Note: the PDK is modified. The flow below ran on ASAP7 with modified .lib files, in which the cells' delays, pin capacitances and power were randomly rescaled. The results are therefore not those of the original ASAP7. The other PDK files (.lef, .gds, wire RC) are unchanged.

[src/rtl/iter_shift_ctrl_if.sv]
// Request/result bundle for iter_shift_ctrl.
// master drives the request side, slave (the shifter) drives the result side.
interface iter_shift_ctrl_if #(
    parameter int unsigned WIDTH = 16,
    parameter int unsigned CW    = 4
);
    logic             start;
    logic [WIDTH-1:0] in;
    logic [CW-1:0]    cnt;
    logic [1:0]       op;
    logic [WIDTH-1:0] out;
    logic             busy;
    logic             done;

    modport master (
        output start, in, cnt, op,
        input  out, busy, done
    );

    modport slave (
        input  start, in, cnt, op,
        output out, busy, done
    );
endinterface

[src/rtl/iter_shift_ctrl.sv]
// Iterative shifter/rotator: applies a cnt-position shift as cnt single-bit
// steps, one per clock, through one 1-bit shift stage.
// op: 00 rotate left, 01 logical left, 10 arithmetic right, 11 logical right.
// WIDTH must equal 2**CW.
module iter_shift_ctrl #(
    parameter int unsigned WIDTH = 16,
    parameter int unsigned CW    = 4
) (
    input logic                clk,
    input logic                rst_n,
    iter_shift_ctrl_if.slave   bus
);

    typedef enum logic [1:0] {StIdle, StShift, StDone} state_e;

    state_e           state_q, state_d;
    logic [WIDTH-1:0] out_q, out_d;
    logic [CW-1:0]    rem_q, rem_d;
    logic [1:0]       op_q, op_d;
    logic [WIDTH-1:0] step;

    // Single 1-bit shift stage selected by the latched op.
    always_comb begin
        step = out_q;
        unique case (op_q)
            2'b00: step = {out_q[WIDTH-2:0], out_q[WIDTH-1]};
            2'b01: step = {out_q[WIDTH-2:0], 1'b0};
            2'b10: step = {out_q[WIDTH-1], out_q[WIDTH-1:1]};
            2'b11: step = {1'b0, out_q[WIDTH-1:1]};
            default: step = out_q;
        endcase
    end

    // Next-state: capture on start in idle, step while count remains, then one done cycle.
    always_comb begin
        state_d = state_q;
        out_d   = out_q;
        rem_d   = rem_q;
        op_d    = op_q;
        unique case (state_q)
            StIdle: begin
                if (bus.start) begin
                    out_d   = bus.in;
                    op_d    = bus.op;
                    rem_d   = bus.cnt;
                    state_d = StShift;
                end
            end
            StShift: begin
                if (rem_q != '0) begin
                    out_d = step;
                    rem_d = rem_q - CW'(1);
                end else begin
                    state_d = StDone;
                end
            end
            StDone: begin
                // start is deliberately ignored here; the next op starts from idle.
                state_d = StIdle;
            end
            default: state_d = StIdle;
        endcase
    end

    // State and datapath registers; reset aborts any operation in flight.
    always_ff @(posedge clk or negedge rst_n) begin
        if (!rst_n) begin
            state_q <= StIdle;
            out_q   <= '0;
            rem_q   <= '0;
            op_q    <= 2'b00;
        end else begin
            state_q <= state_d;
            out_q   <= out_d;
            rem_q   <= rem_d;
            op_q    <= op_d;
        end
    end

    assign bus.out  = out_q;
    assign bus.busy = (state_q != StIdle);
    assign bus.done = (state_q == StDone);

endmodule
[src/flat_wrapper.sv]
// flat-port wrapper written by rule: the top's interface ports become plain ports
module iter_shift_ctrl_flat 
#(
    parameter int unsigned WIDTH = 16,
    parameter int unsigned CW    = 4
)
  (clk, rst_n, bus_start, bus_in, bus_cnt, bus_op, bus_out, bus_busy, bus_done);
  iter_shift_ctrl_if #(.WIDTH(WIDTH), .CW(CW)) bus_i ();
  input logic clk;
  input logic rst_n;
  input wire logic [$bits(bus_i.start)-1:0] bus_start;
  input wire logic [$bits(bus_i.in)-1:0] bus_in;
  input wire logic [$bits(bus_i.cnt)-1:0] bus_cnt;
  input wire logic [$bits(bus_i.op)-1:0] bus_op;
  output wire logic [$bits(bus_i.out)-1:0] bus_out;
  output wire logic [$bits(bus_i.busy)-1:0] bus_busy;
  output wire logic [$bits(bus_i.done)-1:0] bus_done;
  assign bus_i.start = bus_start;
  assign bus_i.in = bus_in;
  assign bus_i.cnt = bus_cnt;
  assign bus_i.op = bus_op;
  assign bus_out = bus_i.out;
  assign bus_busy = bus_i.busy;
  assign bus_done = bus_i.done;
  iter_shift_ctrl #(.WIDTH(WIDTH), .CW(CW)) u_core (.clk(clk), .rst_n(rst_n), .bus(bus_i));
endmodule
[config.mk]
export PLATFORM = asap7
export DESIGN_NAME = iter_shift_ctrl_flat
export DESIGN_NICKNAME = d
export VERILOG_FILES = /design/src/rtl/iter_shift_ctrl_if.sv /design/src/rtl/iter_shift_ctrl.sv /design/src/flat_wrapper.sv
export SDC_FILE = /design/constraint.sdc
export NUM_CORES = 1
export LEC_CHECK = 0
export BC_NLDM_LIB_FILES = /design/modified/asap7sc7p5t_AO_RVT_FF_nldm_211120.lib /design/modified/asap7sc7p5t_INVBUF_RVT_FF_nldm_220122.lib /design/modified/asap7sc7p5t_OA_RVT_FF_nldm_211120.lib /design/modified/asap7sc7p5t_SIMPLE_RVT_FF_nldm_211120.lib /design/modified/asap7sc7p5t_SEQ_RVT_FF_nldm_220123.lib
export BUFFER_PORTS_ARGS = -buffer_cell BUFx2_ASAP7_75t_R
export CAP_MARGIN = 5
export CELL_PAD_IN_SITES_DETAIL_PLACEMENT = 0
export CELL_PAD_IN_SITES_GLOBAL_PLACEMENT = 2
export CORE_MARGIN = 1
export CORE_UTILIZATION = 37
export CORNER = BC
export CTS_CLUSTER_SIZE = 8
export DETAILED_ROUTE_END_ITERATION = 16
export PLACE_DENSITY = 0.95
export SETUP_SLACK_MARGIN = 2.0
export SYNTH_ARGS = -nofsm -noshare
export SYNTH_HDL_FRONTEND = slang
export SYNTH_SLANG_ARGS = --single-unit
[constraint.sdc]
# times in ps, capacitances in fF
create_clock -name clk -period 720 [get_ports clk]
set_input_delay 144 -clock clk [delete_from_list [all_inputs] [get_ports clk]]
set_output_delay 144 -clock clk [all_outputs]
set_load 5 [all_outputs]
[asap7_excerpts/config.mk]
# From asap7/config.mk (excerpt)
# A value set with ?= is a default, which the design's own settings replace.
export DONT_USE_CELLS          = *x1p*_ASAP7* *xp*_ASAP7*
export DONT_USE_CELLS          += SDF* ICG*
export MIN_ROUTING_LAYER       ?= M2
export MIN_CLK_ROUTING_LAYER   ?= M4
export MAX_ROUTING_LAYER       ?= M7
[asap7_excerpts/tech.lef]
# From asap7/lef/asap7_tech_1x_201209.lef (excerpt)
LAYER M2
  TYPE ROUTING ;
  DIRECTION HORIZONTAL ;
  WIDTH 0.018 ;
  PITCH 0.045 0.036 ;
END M2
LAYER M3
  TYPE ROUTING ;
  DIRECTION VERTICAL ;
  PITCH 0.036 ;
  WIDTH 0.018 ;
END M3
LAYER M4
  TYPE ROUTING ;
  DIRECTION HORIZONTAL ;
  PITCH 0.048 ;
  WIDTH 0.024 ;
END M4
LAYER M5
  TYPE ROUTING ;
  DIRECTION VERTICAL ;
  PITCH 0.048 ;
  WIDTH 0.024 ;
END M5
LAYER M6
  TYPE ROUTING ;
  DIRECTION HORIZONTAL ;
  PITCH 0.064 ;
  WIDTH 0.032 ;
END M6
LAYER M7
  TYPE ROUTING ;
  DIRECTION VERTICAL ;
  PITCH 0.064 ;
  WIDTH 0.032 ;
  TYPE ROUTING ;
  DIRECTION VERTICAL ;
END M7
# From asap7/lef/asap7sc7p5t_28_R_1x_220121a.lef (excerpt)
SITE asap7sc7p5t
  CLASS CORE ;
  SIZE 0.054 BY 0.270 ;
END asap7sc7p5t
[asap7_excerpts/setRC.tcl]
# From asap7/setRC.tcl (excerpt)
# Resistance in kohm and capacitance in fF, per um of wire. Final timing uses extracted values instead.
set_layer_rc -layer M2 -resistance 4.62311E-02 -capacitance 1.84542E-01
set_layer_rc -layer M3 -resistance 3.63251E-02 -capacitance 1.53955E-01
set_layer_rc -layer M4 -resistance 2.03083E-02 -capacitance 1.89434E-01
set_layer_rc -layer M5 -resistance 1.93005E-02 -capacitance 1.71593E-01
set_layer_rc -layer M6 -resistance 1.18619E-02 -capacitance 1.76146E-01
set_layer_rc -layer M7 -resistance 1.25311E-02 -capacitance 1.47030E-01
set_wire_rc -signal -resistance 3.23151E-02 -capacitance 1.73323E-01
set_wire_rc -clock -resistance 5.13971E-02 -capacitance 1.44549E-01
[asap7_excerpts/modified/cells.lib]
/* Modified .lib (not the original ASAP7 values) */
/* Excerpt of the modified library that the flow read. Cells: for some kinds of gate, the type with
   the most instances after synthesis. Some cells of the worst setup path after layout are included.
   Delay tables are given for some arcs of that path, cut to the rows and columns near its slews and
   loads. Further tables are examples, with their first few index points only. Units and nominal
   conditions, the same in each file, are given once. Everything else is left out. */
/* /design/modified/asap7sc7p5t_AO_RVT_FF_nldm_211120.lib (modified) */
library (asap7sc7p5t_AO_RVT_FF_nldm_211120) {
  delay_model : table_lookup;
  capacitive_load_unit (1,ff);
  leakage_power_unit : "1pW";
  time_unit : "1ps";
  voltage_unit : "1V";
  input_threshold_pct_fall : 50;
  input_threshold_pct_rise : 50;
  nom_voltage : 0.77;
  output_threshold_pct_fall : 50;
  output_threshold_pct_rise : 50;
  slew_lower_threshold_pct_fall : 10;
  slew_lower_threshold_pct_rise : 10;
  slew_upper_threshold_pct_fall : 90;
  slew_upper_threshold_pct_rise : 90;
  lu_table_template (delay_template_7x7_x1) {
    variable_1 : input_net_transition;
    variable_2 : total_output_net_capacitance;
  }
  power_lut_template (power_template_7x7_x1) {
    variable_1 : input_transition_time;
    variable_2 : total_output_net_capacitance;
  }
  cell (AO21x1_ASAP7_75t_R) {
    area : 0.08748;
    leakage_power () {
      value : 76.274;
    }
    pin (Y) {
      direction : output;
      function : "(A1 * A2) + (B)";
      max_capacitance : 46.08;
      timing () {
        related_pin : "A1";
        timing_sense : positive_unate;
        timing_type : combinational;
        cell_rise (delay_template_7x7_x1) {
          index_1 ("5, 10");
          index_2 ("0.72, 1.44, 2.88");
          values ( \
            "17.843, 21.1346, 27.0305", \
            "19.1135, 22.4105, 28.2985" \
          );
        }
      }
      internal_power () {
        related_pin : "B";
        when : "(!A1 * !A2)";
        rise_power (power_template_7x7_x1) {
          index_1 ("5, 10");
          index_2 ("0.72, 1.44, 2.88");
          values ( \
            "0.0946679, 0.0991215, 0.102984", \
            "0.0901223, 0.093787, 0.0977846" \
          );
        }
      }
    }
    pin (A1) {
      direction : input;
      capacitance : 0.620008;
    }
    pin (A2) {
      direction : input;
      capacitance : 0.634173;
    }
    pin (B) {
      direction : input;
      capacitance : 0.634463;
    }
  }
}
/* /design/modified/asap7sc7p5t_INVBUF_RVT_FF_nldm_220122.lib (modified) */
library (asap7sc7p5t_INVBUF_RVT_FF_nldm_211120) {
  lu_table_template (delay_template_7x7_x1) {
    variable_1 : input_net_transition;
    variable_2 : total_output_net_capacitance;
  }
  cell (BUFx2_ASAP7_75t_R) {
    area : 0.0729;
    leakage_power () {
      value : 173.087;
    }
    pin (Y) {
      direction : output;
      function : "A";
      max_capacitance : 92.16;
      timing () {
        related_pin : "A";
        timing_sense : positive_unate;
        timing_type : combinational;
        cell_fall (delay_template_7x7_x1) {
          index_1 ("5, 10, 20");
          index_2 ("1.44, 2.88, 5.76");
          values ( \
            "22.7717, 26.5293, 33.0157", \
            "25.5561, 29.3167, 35.7532", \
            "30.8696, 34.645, 41.0861" \
          );
        }
      }
    }
    pin (A) {
      direction : input;
      capacitance : 0.628976;
    }
  }
  cell (INVx1_ASAP7_75t_R) {
    area : 0.04374;
    leakage_power () {
      value : 50.5551;
    }
    pin (Y) {
      direction : output;
      function : "!A";
      max_capacitance : 46.08;
    }
    pin (A) {
      direction : input;
      capacitance : 0.895668;
    }
  }
  cell (INVx3_ASAP7_75t_R) {
    area : 0.0729;
    pin (Y) {
      direction : output;
      function : "!A";
      max_capacitance : 92.16;
      timing () {
        related_pin : "A";
        timing_sense : negative_unate;
        timing_type : combinational;
        cell_fall (delay_template_7x7_x1) {
          index_1 ("80, 160, 320");
          index_2 ("11.52, 23.04");
          values ( \
            "42.5024, 63.2971", \
            "54.5732, 82.6406", \
            "68.6121, 106.537" \
          );
        }
      }
    }
    pin (A) {
      direction : input;
      capacitance : 2.56688;
    }
  }
}
/* /design/modified/asap7sc7p5t_OA_RVT_FF_nldm_211120.lib (modified) */
library (asap7sc7p5t_OA_RVT_FF_nldm_211120) {
  lu_table_template (delay_template_7x7_x1) {
    variable_1 : input_net_transition;
    variable_2 : total_output_net_capacitance;
  }
  power_lut_template (power_template_7x7_x1) {
    variable_1 : input_transition_time;
    variable_2 : total_output_net_capacitance;
  }
  cell (OA21x2_ASAP7_75t_R) {
    area : 0.10206;
    leakage_power () {
      value : 191.797;
    }
    pin (Y) {
      direction : output;
      function : "(A1 * B) + (A2 * B)";
      max_capacitance : 92.16;
      timing () {
        related_pin : "A1";
        timing_sense : positive_unate;
        timing_type : combinational;
        cell_rise (delay_template_7x7_x1) {
          index_1 ("5, 10, 20");
          index_2 ("1.44, 2.88, 5.76");
          values ( \
            "28.0886, 32.6333, 40.4179", \
            "30.7132, 35.259, 43.0376", \
            "35.7452, 40.2442, 48.007" \
          );
        }
      }
      internal_power () {
        related_pin : "B";
        when : "(!A1 * A2)";
        rise_power (power_template_7x7_x1) {
          index_1 ("5, 10");
          index_2 ("1.44, 2.88");
          values ( \
            "0.2211, 0.231332", \
            "0.215092, 0.224645" \
          );
        }
      }
    }
    pin (A1) {
      direction : input;
      capacitance : 0.791497;
    }
    pin (A2) {
      direction : input;
      capacitance : 0.830067;
    }
    pin (B) {
      direction : input;
      capacitance : 0.814491;
    }
  }
}
/* /design/modified/asap7sc7p5t_SIMPLE_RVT_FF_nldm_211120.lib (modified) */
library (asap7sc7p5t_SIMPLE_RVT_FF_nldm_250407) {
  lu_table_template (delay_template_7x7) {
    variable_1 : input_net_transition;
    variable_2 : total_output_net_capacitance;
  }
  cell (AND2x2_ASAP7_75t_R) {
    area : 0.08748;
    cell_leakage_power : 152.62;
    leakage_power () {
      value : 152.62;
    }
    pin (Y) {
      direction : output;
      function : "(A * B)";
      max_capacitance : 92.16;
      timing () {
        related_pin : "A";
        timing_sense : positive_unate;
        timing_type : combinational;
        cell_fall (delay_template_7x7) {
          index_1 ("80, 160");
          index_2 ("1.44, 2.88");
          values ( \
            "38.0718, 41.0596", \
            "50.6646, 53.9894" \
          );
        }
      }
    }
    pin (A) {
      direction : input;
      capacitance : 0.656011;
    }
    pin (B) {
      direction : input;
      capacitance : 0.669333;
    }
  }
  cell (NAND2x1_ASAP7_75t_R) {
    area : 0.08748;
    cell_leakage_power : 120.488;
    leakage_power () {
      value : 120.488;
    }
    pin (Y) {
      direction : output;
      function : "(!A) + (!B)";
      max_capacitance : 46.08;
      timing () {
        related_pin : "A";
        timing_sense : negative_unate;
        timing_type : combinational;
        cell_rise (delay_template_7x7) {
          index_1 ("5, 10, 20");
          index_2 ("0.72, 1.44");
          values ( \
            "14.114, 17.7581", \
            "17.097, 20.7629", \
            "22.3756, 26.7374" \
          );
        }
      }
    }
    pin (A) {
      direction : input;
      capacitance : 1.01424;
    }
    pin (B) {
      direction : input;
      capacitance : 1.01572;
    }
  }
  cell (NOR2x1_ASAP7_75t_R) {
    area : 0.08748;
    cell_leakage_power : 47.7078;
    leakage_power () {
      value : 47.7078;
    }
    pin (Y) {
      direction : output;
      function : "(!A * !B)";
      max_capacitance : 46.08;
      timing () {
        related_pin : "A";
        timing_sense : negative_unate;
        timing_type : combinational;
        cell_rise (delay_template_7x7) {
          index_1 ("5, 10, 20");
          index_2 ("0.72, 1.44");
          values ( \
            "12.356, 15.7961", \
            "14.5754, 18.1253", \
            "17.4347, 21.6671" \
          );
        }
      }
    }
    pin (A) {
      direction : input;
      capacitance : 1.45985;
    }
    pin (B) {
      direction : input;
      capacitance : 1.47961;
    }
  }
  cell (OR3x2_ASAP7_75t_R) {
    area : 0.10206;
    cell_leakage_power : 117.055;
    leakage_power () {
      value : 117.055;
    }
    pin (Y) {
      direction : output;
      function : "(A) + (B) + (C)";
      max_capacitance : 92.16;
      timing () {
        related_pin : "A";
        timing_sense : positive_unate;
        timing_type : combinational;
        cell_rise (delay_template_7x7) {
          index_1 ("5, 10, 20");
          index_2 ("1.44, 2.88, 5.76");
          values ( \
            "17.5881, 20.9822, 27.1059", \
            "19.9225, 23.3132, 29.4508", \
            "23.6588, 27.0976, 33.2616" \
          );
        }
      }
    }
    pin (A) {
      direction : input;
      capacitance : 0.844397;
    }
    pin (B) {
      direction : input;
      capacitance : 0.790943;
    }
    pin (C) {
      direction : input;
      capacitance : 0.829996;
    }
  }
  cell (TIEHIx1_ASAP7_75t_R) {
    area : 0.04374;
    cell_leakage_power : 0.838901;
    leakage_power () {
      value : 0.838901;
    }
    pin (H) {
      direction : output;
      function : "1";
    }
  }
  cell (XNOR2x2_ASAP7_75t_R) {
    area : 0.16038;
    cell_leakage_power : 157.452;
    leakage_power () {
      value : 157.452;
    }
    pin (Y) {
      direction : output;
      function : "(A * B) + (!A * !B)";
      max_capacitance : 92.16;
      timing () {
        related_pin : "A";
        timing_sense : non_unate;
        timing_type : combinational;
        cell_rise (delay_template_7x7) {
          index_1 ("5, 10, 20");
          index_2 ("1.44, 2.88, 5.76");
          values ( \
            "32.1397, 35.6542, 41.9639", \
            "33.9306, 37.4534, 43.7568", \
            "37.065, 40.5833, 46.903" \
          );
        }
      }
    }
    pin (A) {
      direction : input;
      capacitance : 1.38527;
    }
    pin (B) {
      direction : input;
      capacitance : 1.29836;
    }
  }
}
/* /design/modified/asap7sc7p5t_SEQ_RVT_FF_nldm_220123.lib (modified) */
library (asap7sc7p5t_SEQ_RVT_FF_nldm_220123) {
  lu_table_template (delay_template_7x7) {
    variable_1 : input_net_transition;
    variable_2 : total_output_net_capacitance;
  }
  power_lut_template (passive_power_template_7x1) {
    variable_1 : input_transition_time;
  }
  cell (DFFASRHQNx1_ASAP7_75t_R) {
    area : 0.37908;
    leakage_power () {
      value : 253.592;
    }
    pin (QN) {
      direction : output;
      function : "IQN";
      max_capacitance : 46.08;
      timing () {
        related_pin : "CLK";
        timing_sense : non_unate;
        timing_type : rising_edge;
        cell_rise (delay_template_7x7) {
          index_1 ("40, 80, 160");
          index_2 ("2.88, 5.76, 11.52, 23.04");
          values ( \
            "89.3298, 105.202, 132.241, 182.65", \
            "97.7701, 113.633, 140.686, 190.988", \
            "108.671, 124.544, 151.53, 201.979" \
          );
        }
      }
    }
    pin (CLK) {
      direction : input;
      capacitance : 0.513215;
      internal_power () {
        when : "(!D * !RESETN * !SETN * !QN)";
        rise_power (passive_power_template_7x1) {
          index_1 ("5, 10, 20");
          values ( \
            "0.317775, 0.313177, 0.308723" \
          );
        }
      }
    }
    pin (D) {
      direction : input;
      capacitance : 0.635898;
    }
    pin (RESETN) {
      direction : input;
      capacitance : 0.818967;
    }
    pin (SETN) {
      direction : input;
      capacitance : 1.18775;
    }
    ff (IQN,IQNN) {
      clear : "!SETN";
      clocked_on : "CLK";
      next_state : "!D";
      preset : "!RESETN";
    }
  }
}
# results with the modified .lib
Yosys cells after proc, flatten, opt, wreduce, memory -nomap -nowiden. Cells that the tools add are included.

Bits in registers: 24. Input port bits: 25.

Reduce and logical (&&, ||, !) cells: 9. Eq/ne operators: 9. Add/sub/neg operators: 1. Muxes and demuxes: 10.

Operators with widths (count): 16-bit case mux with 4 select lines (1); 16-bit 2-to-1 mux (2); 16-bit case mux with 2 select lines (1); 4-bit 2-to-1 mux (2); 4-bit case mux with 2 select lines (1); 2-bit equality test, second input constant (3); 2-bit != test, second input constant (3); 2-bit by 1-bit equality test with 1-bit output, second input constant (2); 2-bit logical NOT (2); 2-bit 2-to-1 mux (2); 2-bit case mux with 2 select lines (1); 2-bit AND reduction (2); 4-bit AND reduction (1); 2-bit nonzero test (2); 4-bit nonzero test (1); 4-bit by 1-bit subtractor with 4-bit output, second input constant (1); 3-bit AND reduction (1); 2-bit by 1-bit != test with 1-bit output, second input constant (1).

Logic depth before layout (Yosys ltp).
Depth after elaboration: 4. Mapped depth: 6. Gate-level depth less buffers: 4.

Worst setup path before layout. Ideal clock, no wire load.

Path kind: flip-flop to output port. Start point: register u_core.state_q[0]. End point: output bus_busy. Arrival time: 238.5 ps. Cell stages (with the launch flop): 4. Buffers on the path: 2. Path slack: 337.5 ps. Required time: 576.0 ps. Cells stage by stage: DFFASRHQNx1 -> BUFx3 -> BUFx2 -> NAND2x1.

Word-level cells in the longest chain between the ends: 1.

Ends and longest elaborated chain: start: declaration (line iter_shift_ctrl.sv:16) `state_e state_q, state_d;`; start signal: assignment (line iter_shift_ctrl.sv:68) `state_q <= StIdle;`; start signal: assignment (line iter_shift_ctrl.sv:73) `state_q <= state_d;`; 2-bit nonzero test (line iter_shift_ctrl.sv:81) `assign bus.busy = (state_q != StIdle);`; end: declaration (line flat_wrapper.sv:16) `output wire logic [$bits(bus_i.busy)-1:0] bus_busy;`.

No other way between the ends.

Final worst setup path.
Start point: register u_core.state_q[1]. End point: output bus_done.

Word-level cells in the longest chain between the ends: 1.

Ends and longest elaborated chain: 2-bit equality test (line iter_shift_ctrl.sv:82) `assign bus.done = (state_q == StDone);`; end: declaration (line flat_wrapper.sv:17) `output wire logic [$bits(bus_i.done)-1:0] bus_done;`.

No other way between the ends.

The excerpt's cells in the synthesized netlist.
Instances and area: OA21x2 (count 29, area 2.960 um2); INVx1 (count 25, area 1.094 um2); DFFASRHQNx1 (count 24, area 9.098 um2); AO21x1 (count 21, area 1.837 um2); NOR2x1 (count 14, area 1.225 um2); BUFx2 (count 8, area 0.583 um2); AND2x2 (count 5, area 0.437 um2); NAND2x1 (count 4, area 0.350 um2); INVx3 (count 2, area 0.146 um2); XNOR2x2 (count 1, area 0.160 um2); OR3x2 (count 1, area 0.102 um2); TIEHIx1 (count 1, area 0.044 um2); types not in the excerpt (16) (count 38, area 5.263 um2); total (count 173, area 23.299 um2).

Slew, load and delay along the final worst setup path. Extracted parasitics: loads include the wires, and delays are computed at the effective capacitance, not at the whole load.

Path kind: flip-flop to output port. Launch clock arrival: 62.7 ps.

Arc by arc: DFFASRHQNx1 (arc CLK->QN, transitions rise->rise, input wire delay 0.0 ps, input transition 48.2 ps, load 11.52 fF, cell delay 133.3 ps, arrival at the output 196.0 ps); INVx3 (arc A->Y, transitions rise->fall, input wire delay 1.3 ps, input transition 129.1 ps, load 16.44 fF, cell delay 59.5 ps, arrival at the output 256.9 ps); AND2x2 (arc A->Y, transitions fall->fall, input wire delay 2.3 ps, input transition 86.7 ps, load 0.67 fF, cell delay 37.5 ps, arrival at the output 296.7 ps); BUFx2 (arc A->Y, transitions fall->fall, input wire delay 0.0 ps, input transition 9.6 ps, load 5.13 fF, cell delay 33.8 ps, arrival at the output 330.5 ps).

Arrival time: 331.1 ps. Required time: 576.0 ps. Path slack: 244.9 ps.

# results with the modified .lib
==> impl_metrics.env <==
export IMPL_outcome="completed"
export IMPL_nNetsFinal=257
export IMPL_use_m4_pct=1.86
export IMPL_cp_max_fo=17
export IMPL_grt_overflow=0
export IMPL_yosysUniqueCellTypes=28
export IMPL_post_drt_wl_per_cell_um=1.68
export IMPL_fmax_mhz=2110
export IMPL_path_class="register to primary output"
export IMPL_place_ws_ps=291
export IMPL_dieArea_um2=98.7
export IMPL_synth_comb_area_leader="compound AO/OA/AOI/OAI gates"
export IMPL_critPathLaunchType="register"
export IMPL_cp_arrival_ps=331
export IMPL_die_h_um=9.94
export IMPL_htreeDepth=1
export IMPL_endpoint_kind="primary output"
export IMPL_rows=29
export IMPL_finalWirelength_um=485
export IMPL_slowest_delay_ps=133
export IMPL_dp_hpwl_um=360
export IMPL_clkSinkCount=24
export IMPL_grt_pass1_vias=1739
export IMPL_grt_max_degree=32
export IMPL_ys_warn_count=1
export IMPL_total_leakage_power_nw=17.8
export IMPL_clk_pin_slew_ps=48
export IMPL_ios=43
export IMPL_peakVddDrop_v=0.00264
export IMPL_syn2layout_area_growth_pct=20.9
export IMPL_clk_path_buf_depth=2
export IMPL_final_common_cell="BUFx2"
export IMPL_drt_initial_drc_count=68
export IMPL_drv_cap=0
export IMPL_synth_seq_area_share_pct=39.0
export IMPL_cts_setup_buffers=0
export IMPL_setup_violations=0
export IMPL_tritoncts="done"
export IMPL_cts_root_buf="BUFx2"
export IMPL_core_um2=61.7
export IMPL_top_usage_layer="M2"
export IMPL_slew_violations=0
export IMPL_hold_violations=0
export IMPL_first_pass_iters=3
export IMPL_tns_ps=0
export IMPL_whs_ps=68.7
export IMPL_min_path_type="register to register"
export IMPL_synth_xor_area_share_pct=0.688
export IMPL_power_density_nw_per_um2=15200
export IMPL_drc=0
export IMPL_cp_data_required_time_ps=576
export IMPL_initial_utilization_pct=37.7
export IMPL_numPortBuffers=42
export IMPL_yosys_area_share_simple_pct=13.2
export IMPL_reg2reg_depth=4
export IMPL_slowest_stage="DFFASRHQNx1"
export IMPL_clk_latency_ps=63
export IMPL_use_m3_pct=11.7
export IMPL_fin_crit_ps=475
export IMPL_cts_buffers=3
export IMPL_slew_headroom_pct=54.7
export IMPL_ctsHoldBuffers=0
export IMPL_grt_pass1_wl_um=790
export IMPL_viasPerCell=6.36
export IMPL_cts_resized=0
export IMPL_worstPathCellList="INVx3 > AND2x2 > BUFx2"
export IMPL_worst_slack_ps=245
export IMPL_vias=1831
export IMPL_rsz0062_at_grt="no"
export IMPL_synthAdderAreaFrac_pct=0
export IMPL_grt_total_usage_pct=6.19
export IMPL_die_w_um=9.94
export IMPL_syn_inst=173
export IMPL_skew_ps=5.38
export IMPL_holdPathStages=1
export IMPL_period_share_pct=66.0
export IMPL_gpl_final_weighted_congestion=0.514
export IMPL_synth_compound_area_share_pct=36.0
export IMPL_globalRoutem2Util_pct=14.7
export IMPL_tightest_slew_ps=145
export IMPL_synth_seq_cells=24
export IMPL_syn_cell_area_um2=23.3
export IMPL_final_cell_mix="BUFx2, OA21x2, INVx1"
export IMPL_avgSynthCellArea_um2=0.135
export IMPL_ant_nets=0
export IMPL_antennaDiodeCount=0
export IMPL_drive_above_1_share_pct=40.0
[critical path: cells and delay by family (launching register included)]
family	cells	cell delay, ps
buf+inv	2	93
simple gates	1	38
flops	1	133
[metrics by stage]
stage	power, mW	utilization, %	instance area [um2]	cells
final	0.429	45.6	28.2	288
after global routing	0.446	45.6	28.2	288
after CTS	0.431	45.6	28.2	288
after detailed placement	0.412	45.3	27.9	285
after global placement	0.409	45.3	27.9	285
after floorplan	0.380	-	24.3	196
[registers in the layout (all words and copies together), names as in the netlist]
register        cells
u_core.state_q      2
u_core.rem_q        4
u_core.bus.out     16
u_core.op_q         2
[final cells by class]
cell class	count	area, um2
Clock buffer	3	0.219
Sequential cell	24	9.10
Fill cell	365	33.6
Multi-Input combinational cell	108	11.6
Inverter	27	1.24
Timing Repair Buffer	44	3.24
Tie cell	24	1.05
Tap cell	58	1.69
[layer usage]
layer	vias to the layer above	wire, um	share of wire (%)
M2	1001	197	41
M4	24	45	9.3
M6	0	0	0
M3	112	223	46
M7	-	0	0
M5	0	18	3.7
M1	694	-	-
[cells by family after synthesis]
| logic type | after synthesis |
|---|---|
| flops | 24 |
| buf+inv | 40 |
| other cells | 1 |
| simple gates | 32 |
| compound gates | 75 |
| xor+xnor | 1 |
[cell usage after synthesis]
library cell  count  area share, %
AO21x1           21            7.9
OR3x1             1           0.38
AOI221x1          1           0.88
TIEHIx1           1           0.19
OA31x2            1           0.94
NOR2x1           14            5.3
AO22x2            1           0.63
OA211x2           4            2.0
OR3x2             1           0.44
BUFx3             2           0.75
OAI21x1           2            1.0
AND4x1            3            1.3
AND2x2            5            1.9
AO221x1          15            9.4
DFFASRHQNx1      24             39
BUFx6f            1           0.63
INVx3             2           0.63
NAND2x1           4            1.5
INVx1            25            4.7
AND3x1            2           0.75
NAND3x2           1            1.3
BUFx2             8            2.5
OA21x2           29             13
BUFx4f            1           0.50
AOI22x1           1           0.63
BUFx12f           1            1.1
XNOR2x2           1           0.69
OR4x1             1           0.44
[report_power, final]
part,internal [mW],switching [mW],leakage [nW]
Combinational,0.130,0.164,13.8
Clock,0.00515,0.0145,0.260
Sequential,0.0877,0.0280,3.77
Total,0.223,0.206,17.8
[worst paths after layout]
path | end | startpoint | slack (ps)
max | bus_done | u_core.state_q[1]$_DFFE_PN0P_ | 245
min | u_core.bus.out[0]$_DFFE_PN0P_ | u_core.bus.out[0]$_DFFE_PN0P_ | 69
max reg2reg | u_core.bus.out[12]$_DFFE_PN0P_ | u_core.state_q[1]$_DFFE_PN0P_ | 292
min reg2reg | u_core.bus.out[0]$_DFFE_PN0P_ | u_core.bus.out[0]$_DFFE_PN0P_ | 69
max in group asynchronous | u_core.bus.out[6]$_DFFE_PN0P_ | rst_n | 597
min in group asynchronous | u_core.op_q[0]$_DFFE_PN0P_ | rst_n | 81
Power figures use the tool's default switching activity.
